===== config.mk =====
export PLATFORM = asap7
export DESIGN_NAME = seq_multiplier
export DESIGN_NICKNAME = d
export VERILOG_FILES = /design/src/rtl/seq_multiplier.sv
export SDC_FILE = /design/constraint.sdc
export NUM_CORES = 1
export LEC_CHECK = 0
export BUFFER_PORTS_ARGS = -buffer_cell BUFx2_ASAP7_75t_R
export CAP_MARGIN = 40
export CORE_UTILIZATION = 40
export CORNER = TC
export DETAILED_ROUTE_END_ITERATION = 12
export GPL_ROUTABILITY_DRIVEN = 0
export PLACE_DENSITY = 0.6
export SYNTH_ARGS = -nofsm -noshare
export SYNTH_HDL_FRONTEND = slang
export SYNTH_SLANG_ARGS = --single-unit

===== constraint.sdc =====
# times in ps, capacitances in fF
create_clock -name clk -period 270 [get_ports clk]
set_input_delay 54 -clock clk [delete_from_list [all_inputs] [get_ports clk]]
set_output_delay 54 -clock clk [all_outputs]
set_load 0.5 [all_outputs]

===== src/rtl/seq_multiplier.sv =====
// Purpose: multi-cycle shift-add multiplier, per-operand run-time signedness, PW=2*W product.
// Latency: Start accepted at edge t -> done pulse and new dout after edge t+W+1 (W+2 edges).
// Backpressure: Start is ignored while busy (no queueing); dout holds until the next done.
module seq_multiplier #(
  parameter  int W  = 4,
  localparam int PW = 2 * W
) (
  input  logic          clk,
  input  logic          rst,
  input  logic          Start,
  input  logic          sign0,
  input  logic          sign1,
  input  logic [W-1:0]  din0,
  input  logic [W-1:0]  din1,
  output logic          busy,
  output logic          done,
  output logic [PW-1:0] dout
);

  // Counter must reach W-1 for every legal W.
  localparam int CW = $clog2(W + 1);

  typedef enum logic [1:0] {
    IDLE = 2'd0,
    CALC = 2'd1,
    FIN  = 2'd2
  } state_t;

  state_t          state;
  state_t          state_nxt;
  logic [PW-1:0]   mcand;
  logic [W-1:0]    mplier;
  logic [PW-1:0]   acc;
  logic [CW-1:0]   cnt;
  logic            neg;

  logic [W-1:0]    mag0;
  logic [W-1:0]    mag1;
  logic            neg0;
  logic            neg1;

  // Operand magnitudes; the most negative value maps to 2^(W-1), which fits unsigned W bits.
  always_comb begin
    neg0 = sign0 & din0[W-1];
    neg1 = sign1 & din1[W-1];
    mag0 = neg0 ? (~din0 + 1'b1) : din0;
    mag1 = neg1 ? (~din1 + 1'b1) : din1;
  end

  // State register.
  always_ff @(posedge clk or posedge rst) begin
    if (rst) begin
      state <= IDLE;
    end else begin
      state <= state_nxt;
    end
  end

  // Next-state logic: IDLE -> CALC for exactly W edges -> FIN -> IDLE.
  always_comb begin
    state_nxt = state;
    case (state)
      IDLE: if (Start) state_nxt = CALC;
      CALC: if (cnt == CW'(W - 1)) state_nxt = FIN;
      FIN:  state_nxt = IDLE;
      default: state_nxt = IDLE;
    endcase
  end

  assign busy = (state != IDLE);

  // Datapath: latch magnitudes on accept, shift-add in CALC, apply sign and publish in FIN.
  always_ff @(posedge clk or posedge rst) begin
    if (rst) begin
      mcand  <= '0;
      mplier <= '0;
      acc    <= '0;
      cnt    <= '0;
      neg    <= 1'b0;
      dout   <= '0;
      done   <= 1'b0;
    end else begin
      done <= 1'b0;
      case (state)
        IDLE: begin
          if (Start) begin
            mcand  <= {{W{1'b0}}, mag0};
            mplier <= mag1;
            neg    <= neg0 ^ neg1;
            acc    <= '0;
            cnt    <= '0;
          end
        end
        CALC: begin
          if (mplier[0]) begin
            acc <= acc + mcand;
          end
          mcand  <= mcand << 1;
          mplier <= mplier >> 1;
          cnt    <= cnt + 1'b1;
        end
        FIN: begin
          // Negating a zero accumulator yields zero, so no negative zero can appear.
          dout <= neg ? (~acc + 1'b1) : acc;
          done <= 1'b1;
        end
        default: begin
        end
      endcase
    end
  end

endmodule


==> impl_summary.txt, run 1 <==
----------------------------------------------------
[Run status]
  Status ... finished with violations
  Violated checks ... negative setup slack

[STA]
  Count of final hold-check violations ... 0
  Fraction of the cycle the final worst path needs ... 1.04
  Clock period minus worst slack ... roughly 280 ps
  Number of pins with negative max-slew slack in the final report ... 0
  Slew margin rel. ... 0.789
  Worst hold slack across all endpoints ... 19.0 ps
  Peak clock frequency supported by timing ... ~3.6 GHz
  Setup TNS Final ... -28.6 ps
  Final setup slack of the worst path ... -9.61 ps
  Final clock skew ... 5.24 ps
  Final setup viols ... 5
  Setup repair after global routing missed its margin ... true
  Actual slew at the worst max-slew pin ... 67.4 ps

[Setup path]
  CP most frequent cell ... OA21x2_ASAP7_75t_R
  Setup crit end kind ... flip-flop
  Peak per-stage delay on the critical path ... ~70 ps
  Cell breakdown of the critical path ... BUFx3, OA211x2, OR3x1, OA21x2, XNOR2x2, AO21x1, OA21x2
  Family with the most delay on the worst path ... compound AO/OA/AOI/OAI gates
  Type of the worst setup path ... reg2reg
  Max stage delay cell, worst path ... DFFASRHQNx1_ASAP7_75t_R
  Endpoint required time on the critical path ... 306 ps
  Arrival time worst endpoint ... about 320 ps
  Slack of the worst reg-to-reg path ... -10 ps
  Sort of element at the start of the critical path ... flip-flop
  Buffering stage count on the worst path with inverters included ... 1
  Critical path fanouts, max ... 3

[Logic synthesis]
  Post-Syn Area per Cell ... 0.143 sq um
  Share of flip-flops with an asynchronous set or reset after synthesis ... 1.00
  Proportion of synthesized chip area in sequential cells ... 0.414
  Share of synthesized cell area in full adder, half adder and majority cells ... 0.0186
  Largest family of logic cells by synthesized area ... compound AO/OA/AOI/OAI gates
  Gate Count Post-Synth ... 224
  Fraction of the mapped netlist area in compound gates ... 0.276
  Count of warnings emitted by yosys ... 1
  Flip-flop and latch count after synthesis ... 35
  Number of distinct standard cells referenced by the synthesized netlist ... 37
  Post-synthesis share of cell area spent on and, or, nand and nor gates ... 0.128
  Cell area after synthesis ... ~32 sq um
  Xor and xnor area share after synthesis ... 0.0855
  Flip-flop cell with the highest count after synthesis ... DFFASRHQNx1_ASAP7_75t_R

[Floorplanning]
  Total Die Area ... between 100 and 150 sq um
  Initial Util ... 0.416
  Core Rows ... 32
  Core Box Area ... between 70 and 80 sq um
  Die Height ... 11.0 um
  I/O Pins ... 23
  Die Span X ... between 10 and 15 um

[Global routing]
  Largest net degree at the start of global routing ... 19
  Total overflow reported by the global router ... 0
  Combined global-route utilization of all metal layers ... 0.0610
  Global-route wire length before repair ... about 960 um
  Number of global-route vias before repair ... 2120

[Placement]
  Count of buffers from port buffering ... 22
  Post-detailed-placement cell area ... 38.7 sq um
  Post-Place Cells ... 363
  DP HPWL ... about 450 um

[Drt]
  DRC ... 0
  DRT Wirelength ... 562 um
  DR vias/cell ... 5.97
  Via count ... roughly 2200
  Antenna violation net count after detailed routing ... 0
  Post-DR wirelength/cell ... 1.49 um
  First-pass DRT Iterations ... 2
  Number of design-rule violations left by the first detailed-router iteration ... 42

[Clocking]
  H-tree levels ... 2
  Clock transition at the registers of the reported paths ... 34 ps
  Clock tree root buffer cell ... BUFx2_ASAP7_75t_R
  Num Clock Sinks ... 35
  Clock tree from TritonCTS ... built
  CTS Buf Count ... 5
  Buffer depth of the longest clock path ... 2
  Clock insertion delay at the later pin of the skew report ... 52 ps

[Layout]
  Post-layout utilization of the core ... 0.521
  Finished Cell Area ... around 40 sq um
  Number of standard cells in the final layout excluding fillers ... between 300 and 400
  Number of nets in the layout ... 325
  Fillers ... 445
  Signed area change from the synthesized netlist to the final layout ... 25.1%
  Antenna diodes ... 0
  Proportion of layout cells with a drive suffix above 1 ... 0.420

[Power and ir drop]
  Leakage power ... around 28 nW
  Peak supply drop ... 5.61 mV
  Power Density ... 26400 mW/mm^2

[Run]
  Max-capacitance violation count ... 0

[Min path]
  Min-delay worst type ... in2reg

----------------------------------------------------
-- layout make-up --
type / count / area [sq um] / area share
inverter: 30 / 1.36 / 0.0338
clock buffer: 8 / 0.787 / 0.0196
sequential: 35 / 13.3 / 0.331
timing repair buffer: 59 / 4.90 / 0.122
tap: 64 / 1.87 / 0.0465
tie: 35 / 1.53 / 0.0382
multi-input combinational: 145 / 16.4 / 0.409
-- sequential cells by signal, summed over array words and instances, names as in the netlist --
register,flops
mplier,4
cnt,3
neg,1
acc,8
mcand,8
dout,8
done,1
state,2
-- worst paths after layout --
kind / from / end / cells after the start
min reg2reg: mplier[0] / mplier[0] / 1
min in group asynchronous: rst / dout[0] / 3
max: mcand[1] / acc[5] / 7
max in group asynchronous: rst / mcand[4] / 3
max reg2reg: mcand[1] / acc[5] / 7
min: din0[0] / mcand[0] / 2
-- power by group --
group | switching (W) | internal [W] | leakage [nW]
Sequential | 0.0000569 | 0.000236 | 5.78
Combinational | 0.000293 | 0.000375 | 20.9
Clock | 0.0000500 | 0.0000471 | 0.887
Total | 0.000400 | 0.000658 | 27.6
-- per-layer routing --
| metal | vias to the layer above | part of all wire | global-route usage | wire (um) |
|---|---|---|---|---|
| M3 | 81 | 0.48 | 0.116 | 270 |
| M6 | 0 | 0 | 0 | 0 |
| M1 | 903 | - | - | - |
| M7 | - | 0 | 0 | 0 |
| M4 | 9 | 0.069 | 0.0213 | 39 |
| M5 | 0 | 0.020 | 0.0183 | 11 |
| M2 | 1252 | 0.43 | 0.143 | 241 |
-- synth_stat cells (2+ instances only) --
cell type                count  share of area
DFFASRHQNx1_ASAP7_75t_R     35           0.41
AO32x1_ASAP7_75t_R           4          0.015
AND2x2_ASAP7_75t_R          10          0.027
BUFx6f_ASAP7_75t_R           2         0.0091
MAJx2_ASAP7_75t_R            3          0.012
AO221x1_ASAP7_75t_R          3          0.014
NOR2x1_ASAP7_75t_R           6          0.016
XOR2x2_ASAP7_75t_R           8          0.040
AO21x2_ASAP7_75t_R           2         0.0064
OR2x2_ASAP7_75t_R            3         0.0082
OAI22x1_ASAP7_75t_R          5          0.023
OAI21x1_ASAP7_75t_R          9          0.033
AOI22x1_ASAP7_75t_R          2         0.0091
INVx1_ASAP7_75t_R           29          0.040
OR3x1_ASAP7_75t_R            8          0.022
AND3x1_ASAP7_75t_R          10          0.027
NAND2x1_ASAP7_75t_R          7          0.019
AO21x1_ASAP7_75t_R          24          0.065
OA21x2_ASAP7_75t_R          15          0.048
BUFx2_ASAP7_75t_R            9          0.020
XNOR2x2_ASAP7_75t_R          8          0.040
AOI211x1_ASAP7_75t_R         2          0.011
OA211x2_ASAP7_75t_R          6          0.022
-- kinds of logic after synthesis --
logic type | after synthesis
other | 1
flip-flops | 35
XOR/XNOR | 17
AND/OR/NAND/NOR | 46
buffers and inverters | 43
adder cells (fa/ha/maj) | 4
AO/OA/AOI/OAI | 78
-- metrics by stage --
stage               total power [W]  worst slack (ps)
finish                      0.00106             -9.61
global route                0.00110             -14.6
CTS                         0.00105             -10.7
detailed placement         0.000950             -12.1
global placement           0.000944             -8.35
floorplan                  0.000823             -15.6
-- placed cells by master (no fill, tap or decap), types with 7 or more instances in the layout --
cell type	Yosys	layout
BUFx3_ASAP7_75t_R	1	36
DFFASRHQNx1_ASAP7_75t_R	35	35
TIEHIx1_ASAP7_75t_R	1	35
BUFx2_ASAP7_75t_R	9	28
INVx1_ASAP7_75t_R	29	27
AO21x1_ASAP7_75t_R	24	24
OA21x2_ASAP7_75t_R	15	15
AND2x2_ASAP7_75t_R	10	10
AND3x1_ASAP7_75t_R	10	9
OAI21x1_ASAP7_75t_R	9	9
XOR2x2_ASAP7_75t_R	8	8
OR3x1_ASAP7_75t_R	8	8
XNOR2x2_ASAP7_75t_R	8	8
NAND2x1_ASAP7_75t_R	7	7
-- timing repair --
| action | CTS | global route |
|---|---|---|
| resized for setup | 1 | 2 |
| pin swaps | 8 | 9 |
| hold buffers | 0 | 0 |
| setup buffers | 4 | 1 |
| setup endpoints to repair | 4 | 7 |
No activity file was read; power rests on OpenSTA's default activity.
==> run 2, diff against run 1 <==
- GPL_TIMING_DRIVEN: default -> 0
==> run 2 against run 1 <==
The flow still finishes with violations (negative setup slack). Largest power group unchanged. Critical endpoint is now acc[6]. Critical path depth up 1. First-iteration DRC count rose by 26%. Sequential power fell by 5%. Routed wire length decreased by 6.0%. Cell count shrank 4.3%.
==> impl_summary.txt, run 2 (synthesis results as in run 1) <==
----------------------------------------------------
[Floorplanning]
  I/O Pins ... 23 (unchanged)
  Die Span X ... 11.0 um (unchanged)
  Die Height ... 11.0 um (unchanged)
  Total Die Area ... 120 sq um (unchanged)
  Core Rows ... 32 (unchanged)
  Core Box Area ... 77.0 sq um (unchanged)
  Initial Util ... 0.416 (unchanged)

[Setup path]
  Setup crit end kind ... flip-flop
  Reg2Reg Launch Point ... acc[1]
  Critical path fanouts, max ... 3 (unchanged)
  Type of the worst setup path ... reg2reg
  Slack of the worst reg-to-reg path ... -16 ps (-7 ps)
  Capture instance of the worst register-to-register path ... acc[6]
  Critical path endpoint ... acc[6]
  Endpoint required time on the critical path ... 318 ps (+12 ps)
  Arrival time worst endpoint ... 334 ps (+18 ps)
  Worst setup path startpoint ... acc[1]
  Worst-case reg-to-reg path depth ... 8 (+1)
  Sort of element at the start of the critical path ... flip-flop

[Clocking]
  Clock insertion delay at the later pin of the skew report ... 52 ps (about the same)
  Clock transition at the registers of the reported paths ... 32 ps (-2 ps)
  CTS Buf Count ... 5 (unchanged)
  Num Clock Sinks ... 35 (unchanged)
  Hold-fix buffers, CTS ... 0 (unchanged)
  H-tree levels ... 2 (unchanged)
  Clock tree from TritonCTS ... built
  Buffer depth of the longest clock path ... 2 (unchanged)
  Clock tree root buffer cell ... BUFx2_ASAP7_75t_R

[Min path]
  Min-delay worst type ... in2async

[STA]
  Clock period minus worst slack ... 286 ps (+6.59 ps)
  Number of pins with negative max-slew slack in the final report ... 0 (unchanged)
  Setup TNS Final ... -43.9 ps (-15.3 ps)
  Final setup viols ... 4 (-1)
  Final clock skew ... 5.19 ps (-0.0531 ps)
  Final setup slack of the worst path ... -16.2 ps (-6.59 ps)
  Count of final hold-check violations ... 0 (unchanged)
  Peak clock frequency supported by timing ... 3.49 GHz (-2.3%)
  Slew margin rel. ... 0.691 (-0.0986)
  Setup repair after global routing missed its margin ... true
  Fraction of the cycle the final worst path needs ... 1.06 (+0.0244)
  Actual slew at the worst max-slew pin ... 98.9 ps (+31.5 ps)

[Power and ir drop]
  Sum of internal, switching and leakage power ... 0.00101 W (-4.7%)
  Power Density ... 26000 mW/mm^2 (-1.5%)
  Peak supply drop ... 5.75 mV (+2.5%)
  Leakage power ... 25.5 nW (-7.5%)

[Drt]
  Antenna violation net count after detailed routing ... 0 (unchanged)
  First-pass DRT Iterations ... 4 (+2)
  DRC ... 0 (unchanged)
  Post-DR wirelength/cell ... 1.47 um (-1.9%)
  Detailed-routed wire length on M3 ... 250 um (-7.4%)
  Via count ... 2161 (-3.7%)
  DRT Wirelength ... 528 um (-6.0%)
  Post-route M2 wirelength ... 229 um (-5.0%)
  M4 Routed Length ... 37 um (-5.1%)
  DR vias/cell ... 6.00 (+0.54%)
  Number of design-rule violations left by the first detailed-router iteration ... 53 (+26%)

[Placement]
  Pre-CTS setup slack ... -29.6 ps (-17.5 ps)
  Count of buffers from port buffering ... 22 (unchanged)
  Post-Place Cells ... 346 (-4.7%)
  DP HPWL ... 419 um (-6.9%)

[Run status]
  Violated checks ... negative setup slack
  Status ... finished with violations

[Layout]
  Footprint of the flip-flops and latches ... 13.3 sq um (unchanged)
  Fillers ... 426 (-4.3%)
  Signed area change from the synthesized netlist to the final layout ... 21.1%
  Registers with the most flip-flops ... acc x8, dout x8, mcand x8
  Number of nets in the layout ... 310 (-4.6%)
  Area used by multi-input combinational logic ... 16.3 sq um (-0.36%)
  Leading cell type in the layout, fill and taps excluded ... BUFx2_ASAP7_75t_R
  Number of standard cells in the final layout excluding fillers ... 360 (-4.3%)
  Highest-count cells in the layout ignoring fill and taps ... BUFx2_ASAP7_75t_R, DFFASRHQNx1_ASAP7_75t_R, TIEHIx1_ASAP7_75t_R
  Antenna diodes ... 0 (unchanged)
  Proportion of layout cells with a drive suffix above 1 ... 0.389 (-0.0314)

[Global routing]
  Combined global-route utilization of all metal layers ... 0.0586 (-0.00240)
  Number of global-route vias before repair ... 2025 (-4.5%)
  Global-route wire length before repair ... 922 um (-3.8%)
  Largest net degree at the start of global routing ... 15 (-4)
  Total overflow reported by the global router ... 0 (unchanged)

[Run]
  Max-capacitance violation count ... 0 (unchanged)

----------------------------------------------------
run 2: cell count changes in the layout (fill, tap and decap cells not counted), moves of 2 or more:
| cell | previous run | this run |
|---|---|---|
| BUFx2_ASAP7_75t_R | 28 | 36 |
| BUFx10_ASAP7_75t_R | 0 | 2 |
| BUFx3_ASAP7_75t_R | 36 | 8 |
| BUFx6f_ASAP7_75t_R | 1 | 3 |
run 2: metrics by stage:
stage               utilization  instance area (sq um)  hold WS [ps]
global route              0.504                   38.8          16.6
detailed placement        0.486                   37.4          63.5
finish                    0.504                   38.8          17.1
floorplan                     -                   33.6          59.3
global placement          0.481                   37.0          64.0
CTS                       0.503                   38.7          16.9
run 2: worst max-delay path, cell delays in order (launching register included):
cell	delay (ps)
DFFASRHQNx1_ASAP7_75t_R	74
INVx2_ASAP7_75t_R	20
FAx1_ASAP7_75t_R	27
MAJx2_ASAP7_75t_R	38
OA221x2_ASAP7_75t_R	34
AOI211x1_ASAP7_75t_R	16
XNOR2x2_ASAP7_75t_R	41
AOI22x1_ASAP7_75t_R	18
OAI21x1_ASAP7_75t_R	13
run 2: repair_timing:
action | CTS | global route
setup endpoints to repair | 6 | 5
cloned | 0 | 0
resized for setup | 1 | 2
pin swaps | 5 | 2
setup buffers | 6 | 1
run 2: routing by layer:
layer | global-route usage | share of wire
M5 | 0.0183 | 0.021
M7 | 0 | 0
M4 | 0.0166 | 0.070
M6 | 0 | 0
M3 | 0.110 | 0.47
M2 | 0.142 | 0.43
run 2: power by group:
part	leakage (nW)	total [W]	internal [W]	switching, W
Combinational	18.9	0.000634	0.000337	0.000297
Sequential	5.78	0.000277	0.000236	0.0000415
Clock	0.887	0.0000971	0.0000467	0.0000504
Total	25.5	0.00101	0.000620	0.000389
run 2: worst min-delay path by stage:
stage,startpoint,endpoint,cells after the start
floorplan,mplier[0],mplier[0],1
global placement,mplier[0],mplier[0],1
detailed placement,mplier[0],mplier[0],1
CTS,rst,acc[2],2
global route,din0[0],mcand[0],2
finish,rst,state[0],2
run 2: cell type report:
cell class / count / area share
multi-input combinational: 145 / 0.421
sequential: 35 / 0.342
timing repair buffer: 31 / 0.0661
tap: 64 / 0.0481
tie: 35 / 0.0394
inverter: 30 / 0.0353
buffer: 13 / 0.0297
clock buffer: 7 / 0.0192
==> run 3, diff against run 2 <==
- MAX_ROUTING_LAYER: default -> M5
- PLACE_DENSITY: 0.6 -> default
==> run 3 against run 2 <==
Sequential cell count is the same. Non-clock buffer count is the same. Worst hold slack gained 0.13 ps. The flow still finishes with violations (negative setup slack). Combinational power is essentially flat. Die area is the same. Critical path type unchanged.
==> impl_summary.txt, run 3 (synthesis results as in run 1) <==
----------------------------------------------------
[Run status]
  Status ... finished with violations
  Violated checks ... negative setup slack

[STA]
  Final clock skew ... 4.83 ps (-0.355 ps)
  Fraction of the cycle the final worst path needs ... 1.06 (about the same)
  Number of pins with negative max-slew slack in the final report ... 0 (unchanged)
  Slew margin rel. ... 0.690 (-0.000938)
  Actual slew at the worst max-slew pin ... 99.2 ps (+0.300 ps)
  Peak clock frequency supported by timing ... 3.49 GHz (about the same)
  Final setup viols ... 4 (unchanged)
  Count of final hold-check violations ... 0 (unchanged)
  Final setup slack of the worst path ... -16.4 ps (-0.228 ps)
  Setup TNS Final ... -43.0 ps (+0.918 ps)
  Clock period minus worst slack ... 286 ps (+0.228 ps)
  Setup repair after global routing missed its margin ... true

[Global routing]
  Total overflow reported by the global router ... 0 (unchanged)
  Global-route wire length before repair ... 921 um (-0.11%)
  Number of global-route vias before repair ... 2027 (+0.099%)
  Largest net degree at the start of global routing ... 15 (unchanged)
  Combined global-route utilization of all metal layers ... 0.0759 (+0.0174)

[Setup path]
  Type of the worst setup path ... reg2reg
  Critical path fanouts, max ... 3 (unchanged)
  Setup crit end kind ... flip-flop
  Sort of element at the start of the critical path ... flip-flop
  Slack of the worst reg-to-reg path ... -16 ps (about the same)
  Worst-case reg-to-reg path depth ... 8 (unchanged)
  Reg2Reg Launch Point ... acc[1]
  Endpoint required time on the critical path ... 318 ps (about the same)
  Capture instance of the worst register-to-register path ... acc[6]
  Arrival time worst endpoint ... 335 ps (about the same)

[Drt]
  Detailed-routed wire length on M3 ... 249 um (-0.40%)
  Post-route M2 wirelength ... 234 um (+2.2%)
  M4 Routed Length ... 32 um (-14%)
  DRT Wirelength ... 528 um (unchanged)
  Post-DR wirelength/cell ... 1.47 um (unchanged)
  Antenna violation net count after detailed routing ... 0 (unchanged)
  DR vias/cell ... 6.01 (about the same)
  First-pass DRT Iterations ... 4 (unchanged)
  Via count ... 2163 (+0.093%)
  Number of design-rule violations left by the first detailed-router iteration ... 51 (-3.8%)
  DRC ... 0 (unchanged)

[Layout]
  Signed area change from the synthesized netlist to the final layout ... 21.1% (unchanged)
  Registers with the most flip-flops ... acc x8, dout x8, mcand x8
  Number of nets in the layout ... 310 (unchanged)
  Leading cell type in the layout, fill and taps excluded ... BUFx2_ASAP7_75t_R
  Antenna diodes ... 0 (unchanged)
  Highest-count cells in the layout ignoring fill and taps ... BUFx2_ASAP7_75t_R, DFFASRHQNx1_ASAP7_75t_R, TIEHIx1_ASAP7_75t_R
  Proportion of layout cells with a drive suffix above 1 ... 0.389 (unchanged)

[Power and ir drop]
  Power Density ... 26000 mW/mm^2 (about the same)
  Peak supply drop ... 5.74 mV (about the same)
  Leakage power ... 25.5 nW (unchanged)

[Floorplanning]
  I/O Pins ... 23 (unchanged)
  Total Die Area ... 120 sq um (unchanged)
  Core Rows ... 32 (unchanged)
  Die Span X ... 11.0 um (unchanged)
  Core Box Area ... 77.0 sq um (unchanged)
  Initial Util ... 0.416 (unchanged)
  Die Height ... 11.0 um (unchanged)

[Placement]
  Count of buffers from port buffering ... 22 (unchanged)
  Pre-CTS setup slack ... -29.6 ps (-0.0462 ps)
  DP HPWL ... 419 um (unchanged)

[Clocking]
  CTS Buf Count ... 5 (unchanged)
  Clock insertion delay at the later pin of the skew report ... 52 ps (about the same)
  Buffer depth of the longest clock path ... 2 (unchanged)
  H-tree levels ... 2 (unchanged)
  Clock tree root buffer cell ... BUFx2_ASAP7_75t_R
  Hold-fix buffers, CTS ... 0 (unchanged)
  Num Clock Sinks ... 35 (unchanged)
  Clock tree from TritonCTS ... built
  Clock transition at the registers of the reported paths ... 31 ps (about the same)

[Min path]
  Min-delay worst type ... in2async

[Run]
  Max-capacitance violation count ... 0 (unchanged)

----------------------------------------------------
-- run 3: cell counts in the layout (fill, tap and decap cells not counted) --
No cell type changed its count.
-- run 3: how the worst max path moves through the flow --
stage | slack, ps | end | from | cells past startpoint
after floorplan | -16 | acc[6] | acc[0] | 8
after global routing | -23 | acc[6] | acc[1] | 8
after CTS | -18 | acc[6] | acc[1] | 8
after detailed placement | -30 | acc[6] | acc[0] | 8
final | -16 | acc[6] | acc[1] | 8
after global placement | -29 | acc[6] | acc[0] | 8
-- run 3: layer usage --
metal,vias to the layer above,track usage,part of all wire
M7,-,-,0
M6,0,-,0
M5,0,0.0183,0.023
M4,8,0.0136,0.061
M3,81,0.110,0.47
M2,1203,0.144,0.44
M1,871,-,-
-- run 3: layout make-up --
cell class / count / area [sq um]
flip-flops and latches: 35 / 13.3
repair buffers: 31 / 2.57
clock buffers: 7 / 0.744
plain buffers: 13 / 1.15
multi-input cells: 145 / 16.3
tie cells: 35 / 1.53
fillers: 426 / 38.2
inverters: 30 / 1.37
well taps: 64 / 1.87
-- run 3: worst max-delay path: stages (launching register included) --
cell	delay [ps]
DFFASRHQNx1_ASAP7_75t_R	74
INVx2_ASAP7_75t_R	20
FAx1_ASAP7_75t_R	27
MAJx2_ASAP7_75t_R	38
OA221x2_ASAP7_75t_R	34
AOI211x1_ASAP7_75t_R	16
XNOR2x2_ASAP7_75t_R	41
AOI22x1_ASAP7_75t_R	18
OAI21x1_ASAP7_75t_R	13
-- run 3: power by group --
group | total (W) | leakage [nW] | internal [W] | switching, W
registers | 0.000277 | 5.78 | 0.000236 | 0.0000415
logic | 0.000634 | 18.9 | 0.000337 | 0.000297
clock network | 0.0000968 | 0.887 | 0.0000467 | 0.0000501
total | 0.00101 | 25.5 | 0.000620 | 0.000389
-- run 3: per-stage QoR --
step / utilization / instance area [sq um] / hold WS, ps / power [W] / std cells
after floorplan: - / 33.6 / 59.3 / 0.000823 / 258
after global placement: 0.481 / 37.0 / 64.0 / 0.000895 / 344
after detailed placement: 0.486 / 37.4 / 63.5 / 0.000901 / 346
after CTS: 0.503 / 38.7 / 16.9 / 0.00101 / 359
after global routing: 0.504 / 38.8 / 16.6 / 0.00105 / 360
final: 0.504 / 38.8 / 17.3 / 0.00101 / 360
-- run 3: what timing repair did --
| item | 4_1_cts | 5_1_grt |
|---|---|---|
| pin swaps | 5 | 2 |
| gates resized for setup | 1 | 2 |
| setup buffers | 6 | 1 |
| setup endpoints to repair | 6 | 5 |
